`src/rtl/simon_datapath.sv`:
```
// Simon game datapath: pattern memory, stored-length and replay counters,
// and player-input validation against the difficulty latched at reset.
module simon_datapath #(
    parameter int PATTERN_W = 4,
    parameter int DEPTH     = 64,
    parameter int ADDR_W    = 6
) (
    input  logic                 clk,
    input  logic                 rst,
    input  logic                 level,
    input  logic [PATTERN_W-1:0] pattern,
    input  logic                 scld,
    input  logic                 srld,
    input  logic                 rcld,
    input  logic                 rcclr,
    input  logic                 led_sel,
    output logic                 is_legal,
    output logic                 correct_pattern,
    output logic                 is_last_element,
    output logic [PATTERN_W-1:0] pattern_leds,
    output logic [ADDR_W:0]      seq_len
);

    localparam logic [ADDR_W:0]   COUNT_MAX  = (ADDR_W+1)'(DEPTH);
    localparam logic [ADDR_W-1:0] REPLAY_MAX = ADDR_W'(DEPTH-1);

    logic [PATTERN_W-1:0] mem_q [DEPTH];
    logic [ADDR_W:0]      count_q, count_d;
    logic [ADDR_W-1:0]    replay_q, replay_d;
    logic                 level_q;
    logic                 mem_we;
    logic                 rd_valid;
    logic [PATTERN_W-1:0] rd_data;

    always_comb begin
        count_d  = count_q;
        replay_d = replay_q;
        if (scld && (count_q != COUNT_MAX)) begin
            count_d = count_q + 1'b1;
        end
        if (rcclr) begin
            replay_d = '0;
        end else if (rcld && (replay_q != REPLAY_MAX)) begin
            replay_d = replay_q + 1'b1;
        end
    end

    always_ff @(posedge clk) begin
        if (rst) begin
            count_q  <= '0;
            replay_q <= '0;
            level_q  <= level;
        end else begin
            count_q  <= count_d;
            replay_q <= replay_d;
        end
    end

    // Write uses the pre-edge count, so srld+scld together append one element.
    assign mem_we = !rst && srld && (count_q < COUNT_MAX);

    always_ff @(posedge clk) begin
        if (mem_we) begin
            mem_q[count_q[ADDR_W-1:0]] <= pattern;
        end
    end

    assign rd_valid = ({1'b0, replay_q} < count_q);
    assign rd_data  = rd_valid ? mem_q[replay_q] : '0;

    assign is_legal        = level_q | $onehot(pattern);
    assign correct_pattern = rd_valid && (pattern == rd_data);
    assign is_last_element = (count_q != '0) && ({1'b0, replay_q} == (count_q - 1'b1));
    assign pattern_leds    = led_sel ? pattern : rd_data;
    assign seq_len         = count_q;

endmodule

```
`config.mk`:
```
export PLATFORM = ihp-sg13g2
export DESIGN_NAME = simon_datapath
export DESIGN_NICKNAME = d
export VERILOG_FILES = /design/src/rtl/simon_datapath.sv
export SDC_FILE = /design/constraint.sdc
export NUM_CORES = 1
export LEC_CHECK = 0
export BUFFER_PORTS_ARGS = -buffer_cell sg13g2_buf_2
export CELL_PAD_IN_SITES_DETAIL_PLACEMENT = 1
export CELL_PAD_IN_SITES_GLOBAL_PLACEMENT = 1
export CORE_MARGIN = 20
export CORE_UTILIZATION = 45
export CTS_CLUSTER_SIZE = 6
export DETAILED_ROUTE_END_ITERATION = 7
export PLACE_DENSITY = 0.7
export RECOVER_POWER = 100
export SYNTH_ARGS = -nofsm -noshare
export SYNTH_HDL_FRONTEND = slang
export SYNTH_SLANG_ARGS = --single-unit
```
`constraint.sdc`:
```
create_clock -name clk -period 2 [get_ports clk]
set_clock_uncertainty 0.15 [all_clocks]
set_input_delay 0.2 -clock clk [delete_from_list [all_inputs] [get_ports clk]]
set_output_delay 0.2 -clock clk [all_outputs]
set_load 0.005 [all_outputs]
```
==> impl_metrics.ini, run 1 <==
[critical_path]
rr_endpoint = mem_q[10][1]
crit_buf_inv = 3
critPathTopFamily = simple AND/OR/NAND/NOR gates
startpoint_type = flip-flop
crit_path_max_incr_delay_ps = 220
regToRegSetupSlack_ps = 120
critPathKind = reg -> out
cp-endpoint = correct_pattern
worst-path-stages = 11
slowest_stage = dfrbpq_2
path_cells = buf_8, buf_8, nand2b_1, nand4_1, nand4_1, nand4_1, o21ai_1, xnor2_1, nor2_1, and4_1, buf_2
cp-end-kind = output pin
worstRegToRegCells = 7
cp_max_fo = 8
arrival_ps = 1950
crit_required_ps = 1650
rr_startpoint = seq_len[1]
crit_top_cell = nand4_1

[cells_and_area]
antennaDiodeCount = 0
multi_input_area_sq_um = 10010
seq_area_sq_um = 13530
final_cell_mix = 276 x tiehi, 271 x dfrbpq_1, 224 x mux2_1
finish.utilization_pct = 55.35
drive_gt1_share_pct = 9.763
fin_nets = 1528
fillers = 3228
layout_commonest_cell = tiehi
syn_to_final_growth_pct = 20.26

[power]
pwr-share-comb_pct = 4.4
vdd_drop_max_mv = 16.23
switching_share_pct = 15.80
leakagePower_nw = 1579
report.power.total_mw = 13.92
power_frac_clock_pct = 40.2
power.switching_mw = 2.199
p_int_mw = 11.72
seqPwrFrac_pct = 55.4
power_density_nw_per_um2 = 464.8

[timing]
hold_viol = 0
period_needed_ps = 2296
timing.final.ws_setup_ps = -296.2
drv_slew = 0
rsz0062_at_grt = yes
max_freq_ghz = 0.4355
worstMarginPinSlew_ps = 466.7
drv_fanout = 0
relSlewSlack_pct = 81.39
setup_violations = 5
fin_crit_sh_pct = 114.8

[clocking]
cts_sinks = 276
htree_num_levels = 3
clk_path_buf_depth = 3
clkLatencyLatePin_ps = 320
path_clk_slew_ps = 20
numCtsBuffers = 55
cts_root_buf = buf_8
cts_tree = built

[logic_synthesis]
yosys_register_bits = 276
synth-seq-area-share_pct = 54.28
synth_top_area_share_pct = 54.28
syn_inst = 1079
synth.area.top_cells = dfrbpq_1 54%, mux2_1 16%, mux4_1 8.7%
netlist_area_sq_um = 24910
yosysTopAreaCell = dfrbpq_1
avgSynthCellArea_sq_um = 23.08
yosysWarnings = 1
netlist-cell-type-count = 36

[place]
place_hpwl_um = 40410
post-place-ws_ps = -40.37
gp_congestion = 0.4818
portBuffers = 25

[floorplan]
start_util_pct = 46.02
fp.dieH_um = 275.3
taps = 0
core-area_sq_um = 54120
ios = 26
fp-row-count = 61
die_x_um = 275.3
dieArea_sq_um = 75770

[routing]
drt-wirelength-per-cell_um = 34.91
vias_per_cell = 5.985
drtIter0Drc = 357
vias = 9074
first_pass_iters = 4
detail-route-antenna-nets = 0
wirelength_um = 52930
drcViolationCount = 0

[global_route]
overflow = 0
antenna_found_initial = 0
grt_pass1_vias = 9996
grt_usage_pct = 9.074
grt_max_degree = 9
grt_first_pass_wirelength_um = 78530

[outcome]
violations = negative setup slack
status = complete, but fails checks

[min_path]
hold_class = in -> reg
hp-start = rst

[flow_run]
cap_viol_max_count = 0
tightest hold or removal path, cell delays in order:
cell and delay, ps:
buf_2 70, or2_1 120, nor2_1 50
cell families (layout without fill, tap and decap cells):
| kind of cell | count (synthesis) | count (layout) | synth area share (%) |
|---|---|---|---|
| buffers and inverters | 101 | 263 | 5.085 |
| AOI/OAI and AO/OA | 100 | 100 | 3.830 |
| xor gates and xnor gates | 18 | 18 | 1.049 |
| muxes | 281 | 281 | 25.04 |
| and+or+nand+nor | 302 | 302 | 10.69 |
| other | 1 | 276 | 0.02914 |
| DFF | 276 | 276 | 54.28 |
Yosys cell counts:
master / number
a21o_1: 4
a21oi_1: 17
a221oi_1: 2
a22oi_1: 12
and2_1: 19
and3_1: 2
and4_1: 3
buf_1: 42
buf_16: 8
buf_2: 15
buf_4: 11
buf_8: 9
dfrbpq_1: 276
inv_1: 14
inv_2: 2
mux2_1: 224
mux4_1: 57
nand2_1: 102
nand2_2: 27
nand2b_1: 19
nand3_1: 19
nand3b_1: 2
nand4_1: 13
nor2_1: 40
nor2_2: 16
nor2b_1: 10
nor2b_2: 1
nor3_1: 11
nor3_2: 4
nor4_1: 4
o21ai_1: 65
or2_1: 8
or3_1: 2
tiehi: 1
xnor2_1: 11
xor2_1: 7
layout make-up:
type                            count  area share (%)
Inverter                           16          0.3029
Clock buffer                       57           7.977
Multi-Input combinational cell    701           33.41
Tie cell                          276           6.687
Timing Repair Buffer              190           6.451
Sequential cell                   276           45.17
per-layer routing:
metal,GRT usage (%),part of all wire [%],wire [um]
Metal2,22.00,53,27920
Metal5,0,0.047,25
Metal4,0,1.7,879
Metal3,14.99,46,24100
state kept, by name, summed over array words and instances (netlist names), named ones only:
register and cells:
level_q 1, replay_q 6, mem_q 256, seq_len 7
through the flow:
stage	std cells	cell area (sq um)	hold WS, ps	TNS, ps
after global placement	1443	27420	121.6	0
after detailed placement	1443	27420	127.6	-40.37
final	1516	29950	16.16	-785.2
after floorplan	1354	26900	112.2	0
after global routing	1516	29950	13.01	-1652
after CTS	1509	30050	1.733	-819.4
power groups by stage:
| stage | registers (mW) | clock network (mW) | logic (mW) |
|---|---|---|---|
| after detailed placement | 7.77 | 0 | 0.576 |
| after global placement | 7.77 | 0 | 0.566 |
| after floorplan | 7.74 | 0 | 0.401 |
| after CTS | 7.71 | 5.62 | 0.599 |
| final | 7.71 | 5.60 | 0.612 |
| after global routing | 7.72 | 5.82 | 0.669 |
worst min path at each step:
stage / endpoint / slack [ps] / cells past startpoint
6_report: replay_q[0] / 20 / 3
2_1_floorplan: mem_q[13][2] / 110 / 2
5_1_grt: flip-flop / 10 / 3
4_1_cts: replay_q[0] / 2 / 3
3_3_place_gp: mem_q[18][2] / 120 / 2
3_5_place_dp: mem_q[18][2] / 130 / 2
timing repair:
item,4_1_cts,5_1_grt
hold endpoints to repair,11,1
hold buffers,5,1
pin swaps,12,15
gates resized for setup,18,12
setup buffers,6,6
setup endpoints to repair,6,6
Note: power is estimated with default switching activity, not from simulation.
==> run 2: changes to the inputs <==
Settings changed: CTS_CLUSTER_SIZE 6 to default, SKIP_LAST_GASP from default to 1, SLEW_MARGIN from default to 25.
==> run 2 against run 1 <==
Against the previous run: the flow still finishes with violations (negative setup slack); critical path depth is 1 lower; clock power decreased by 12%; largest power group unchanged; first-iteration DRC count up 7.3%; global-route usage is 0.057 points lower; hold slack got worse by 4.6 ps; final area down 1.3%; total power is 5.0% lower.
==> impl_metrics.ini, run 2 (synthesized netlist as in run 1, its figures left out) <==
[global_route]
grt_pass1_vias = 9974
antenna_found_initial = 0
top_usage_layer = Metal2
grt_max_degree = 9
grt_use_metal2_pct = 21.72
grt_usage_pct = 9.016
overflow = 0
grtUsagemetal4_pct = 0
metal3_usage_pct = 15.01
grt_first_pass_wirelength_um = 77760

[floorplan]
taps = 0
start_util_pct = 46.02
fp.dieH_um = 275.3
fp-row-count = 61
ios = 26
die_x_um = 275.3
core-area_sq_um = 54120
dieArea_sq_um = 75770

[timing]
setup_violations = 5
timing.final.ws_setup_ps = -323.8
period_needed_ps = 2324
drv_fanout = 0
worstMarginPinSlew_ps = 433.2
rsz0062_at_grt = yes
relSlewSlack_pct = 82.72
fin_crit_sh_pct = 116.2
drv_slew = 0
hold_viol = 0
finalSetupTns_ps = -838.0
max_freq_ghz = 0.4303

[cells_and_area]
syn_to_final_growth_pct = 18.70
final_cell_mix = 276 x tiehi, 273 x dfrbpq_1, 224 x mux2_1
largest_reg_flops = 256
drive_gt1_share_pct = 9.157
layout_commonest_cell = tiehi
antennaDiodeCount = 0
fin_nets = 1515

[routing]
first_pass_iters = 4
drt-wirelength-per-cell_um = 34.71
detail-route-antenna-nets = 0
wirelength_um = 52310
drcViolationCount = 0
vias = 9005
vias_per_cell = 5.975
drtIter0Drc = 383

[min_path]
hold_class = in -> reg
hold_path_depth = 3

[critical_path]
worstRegToRegCells = 6
regToRegSetupSlack_ps = 140
cp_max_fo = 8
startpoint_type = flip-flop
critPathKind = reg -> out
crit_required_ps = 1650
arrival_ps = 1970
slowest_stage = mux4_1
cp-end-kind = output pin
path_cells = buf_8, mux4_1, or2_1, nand4_1, nand4_1, o21ai_1, xnor2_1, nor2_1, and4_1, buf_2
crit_top_cell = nand4_1
crit_path_max_incr_delay_ps = 280

[outcome]
violations = negative setup slack
status = complete, but fails checks

[clocking]
numCtsBuffers = 44
clkLatencyLatePin_ps = 310
clk_path_buf_depth = 3
htree_num_levels = 3
cts_sinks = 276
cts_tree = built
path_clk_slew_ps = 30
cts_root_buf = buf_8

[power]
vdd_drop_max_mv = 7.162
power_density_nw_per_um2 = 447.5
report.power.total_mw = 13.23
leakagePower_nw = 1596

[place]
portBuffers = 25
gp_congestion = 0.4818
place_hpwl_um = 40410

[flow_run]
cap_viol_max_count = 0
## run 2: changes by cell type in the layout (fill, tap and decap cells not counted), moves of 2 or more
cell	before	now
buf_1	118	120
buf_2	44	42
buf_16	52	44
dfrbpq_2	5	3
dlygate4sd3_1	6	4
dfrbpq_1	271	273
## run 2: routing by layer
layer / wire, um / part of all wire [%] / vias to the layer above
Metal5: 93 / 0.18 / -
Metal3: 24020 / 46 / 99
Metal4: 776 / 1.5 / 2
Metal2: 27420 / 52 / 4216
Metal1: - / - / 4688
## run 2: repair_timing
| action | in CTS | in global routing |
|---|---|---|
| endpoints found under the setup margin | 6 | 6 |
| setup buffers | 6 | 6 |
| hold buffers | 4 | 0 |
| hold endpoints to repair | 11 | 0 |
| pin swaps | 11 | 15 |
| gates resized for setup | 15 | 12 |
## run 2: per-stage QoR
step           hold slack, ps  std cells  worst slack, ps  cell area (sq um)  utilization [%]
3_3_place_gp            121.6       1443            5.707              27420            50.66
4_1_cts                 8.366       1501           -276.9              29630            54.75
3_5_place_dp            127.6       1443           -40.37              27420            50.66
2_1_floorplan           112.2       1354            389.8              26900                -
5_1_grt                 3.356       1507           -469.6              29570            54.63
6_report                11.56       1507           -323.8              29570            54.63
## run 2: cell type report
class / instances / area [sq um]
Fill cell: 3252 / 24560
Sequential cell: 276 / 13530
Multi-Input combinational cell: 701 / 10010
Clock buffer: 49 / 2027
Tie cell: 276 / 2003
Timing Repair Buffer: 188 / 1896
Inverter: 16 / 90.72
Clock inverter: 1 / 10.89
## run 2: report_power, final
| part | total, mW | switching [mW] | internal, mW |
|---|---|---|---|
| registers | 7.70 | 0.0520 | 7.65 |
| logic | 0.607 | 0.335 | 0.271 |
| clock network | 4.92 | 1.69 | 3.23 |
## run 2: final timing paths
path	startpoint	end
max	flip-flop	correct_pattern
min	rst	replay_q[5]
max reg2reg	seq_len[6]	mem_q[59][3]
min reg2reg	mem_q[18][2]	mem_q[18][2]
## run 2: worst max-delay path, delay by kind of cell (launching register included)
| family | cells | cell delay [ps] |
|---|---|---|
| AOI/OAI and AO/OA | 1 | 200 |
| xor gates and xnor gates | 1 | 120 |
| buffers and inverters | 2 | 210 |
| DFF | 1 | 210 |
| muxes | 1 | 280 |
| and+or+nand+nor | 5 | 630 |
==> run 3: changes to the inputs <==
Settings changed: MAX_ROUTING_LAYER from default to Metal4.
Clock period 2 ns to 2.6 ns, I/O delays scaled along.
==> run 3 against run 2 <==
Against the previous run: the flow now finishes without violations; combinational power decreased by 32%; non-clock buffer count decreased by 63; sequential cell count unchanged; final cell count decreased by 4.2%; critical path type unchanged; critical endpoint unchanged.
==> impl_metrics.ini, run 3 (synthesized netlist as in run 1, its figures left out) <==
[outcome]
status = complete, no violations

[clocking]
numCtsBuffers = 44
cts_root_buf = buf_8
clk_path_buf_depth = 3
cts_setup_buffers = 0
cts_tree = built
htree_num_levels = 3
clkLatencyLatePin_ps = 310
cts_sinks = 276
path_clk_slew_ps = 30

[global_route]
overflow = 0
grt_usage_pct = 12.30
antenna_found_initial = 0
grt_first_pass_wirelength_um = 76810
grt_pass1_vias = 9739
grt_max_degree = 9

[critical_path]
slowest_stage = mux4_1
cp-end-kind = output pin
path_cells = buf_8, buf_2, mux4_1, nand4_1, nand4_1, a21oi_1, nand2b_1, nand3_1, xor2_1, and4_1, buf_2
crit_buf_inv = 3
cp-endpoint = correct_pattern
worst-path-stages = 11
rr_endpoint = mem_q[31][3]
worstRegToRegCells = 5
critPathTopFamily = simple AND/OR/NAND/NOR gates
rr_startpoint = seq_len[6]
cp_max_fo = 6
arrival_ps = 2060
startpoint_type = flip-flop
critPathKind = reg -> out
crit_required_ps = 2190
regToRegSetupSlack_ps = 670
crit_path_max_incr_delay_ps = 320

[cells_and_area]
fin_cells = 1444
layout_commonest_cell = tiehi
final_cell_mix = 276 x tiehi, 273 x dfrbpq_1, 224 x mux2_1
syn_to_final_growth_pct = 15.24
drive_gt1_share_pct = 6.579
finish.utilization_pct = 53.04
antennaDiodeCount = 0
fillers = 3238
fin_nets = 1452
largest_reg_flops = 256

[timing]
worstMarginPinSlew_ps = 523.6
whs_ps = 39.92
hold_viol = 0
rsz0062_at_grt = no
max_freq_ghz = 0.4054
finalSetupTns_ps = 0
drv_fanout = 0
drv_slew = 0
setup_violations = 0
period_needed_ps = 2467
timing.final.ws_setup_ps = 133.1
relSlewSlack_pct = 79.12
fin_crit_sh_pct = 94.88

[flow_run]
cap_viol_max_count = 0

[min_path]
hold_class = in -> reg

[floorplan]
dieArea_sq_um = 75770
taps = 0
fp.dieH_um = 275.3
fp-row-count = 61
die_x_um = 275.3
ios = 26
core-area_sq_um = 54120
start_util_pct = 46.02

[power]
leakagePower_nw = 1646
vdd_drop_max_mv = 6.936
power_density_nw_per_um2 = 352.5

[routing]
drcViolationCount = 0
vias_per_cell = 6.079
drt-wirelength-per-cell_um = 35.53
wirelength_um = 51300
drtIter0Drc = 358
detail-route-antenna-nets = 0
first_pass_iters = 5
vias = 8778

[place]
gp_congestion = 0.6031
post-place-ws_ps = 331.9
place_hpwl_um = 39770
placed_cells = 1393
portBuffers = 25
## run 3: changes by cell type in the layout (fill, tap and decap cells not counted), moves of 2 or more
cell and change:
buf_1 -31, buf_16 -4, buf_2 -18, buf_4 +2, buf_8 -9, dlygate4sd3_1 -3, nand2_1 +10, nand2_2 -10
## run 3: report_power, final
group	switching, mW	internal (mW)	total (mW)
Sequential	0.0457	5.89	5.93
Clock	1.29	2.48	3.77
Combinational	0.236	0.179	0.415
## run 3: worst reg2reg max path, stage delays in order, from the launching register on
cell      delay [ps]
dfrbpq_1         250
nor3_1           220
and2_1           220
nand3_1          350
nor2_1           390
mux2_1           230
## run 3: how the worst min path moves through the flow
stage / start / to / slack, ps / cells after the start
global placement: mem_q[27][2] / mem_q[27][2] / 120 / 2
finish: rcld / replay_q[1] / 40 / 3
floorplan: mem_q[13][2] / mem_q[13][2] / 110 / 2
global route: scld / seq_len[1] / 30 / 4
detailed placement: mem_q[58][2] / mem_q[58][2] / 130 / 2
CTS: rcld / replay_q[1] / 20 / 3
## run 3: layout make-up
| cell class | count | area [sq um] | share of cell area [%] |
|---|---|---|---|
| multi-input cells | 701 | 9952 | 34.67 |
| clock inverters | 1 | 10.89 | 0.03793 |
| flip-flops and latches | 276 | 13530 | 47.12 |
| inverters | 16 | 90.72 | 0.3161 |
| tie cells | 276 | 2003 | 6.979 |
| clock buffers | 49 | 2027 | 7.061 |
| repair buffers | 125 | 1094 | 3.812 |
## run 3: timing repair
item / CTS / global route
endpoints found under the setup margin: 0 / 1
gates resized for setup: 0 / 10
hold endpoints to repair: 1 / 0
hold buffers: 1 / 0
## run 3: per-layer routing
metal,global-route usage (%),up-vias,wire [um]
Metal1,-,4547,-
Metal2,21.52,4094,26710
Metal3,14.60,137,23380
Metal4,0.1521,0,1210
Metal5,-,-,0
## run 3: stage by stage
stage | power (mW) | cell area, sq um
final | 10.12 | 28700
after global routing | 10.35 | 28700
after CTS | 10.15 | 28860
after detailed placement | 6.390 | 26810
after global placement | 6.385 | 26810
after floorplan | 6.264 | 26900
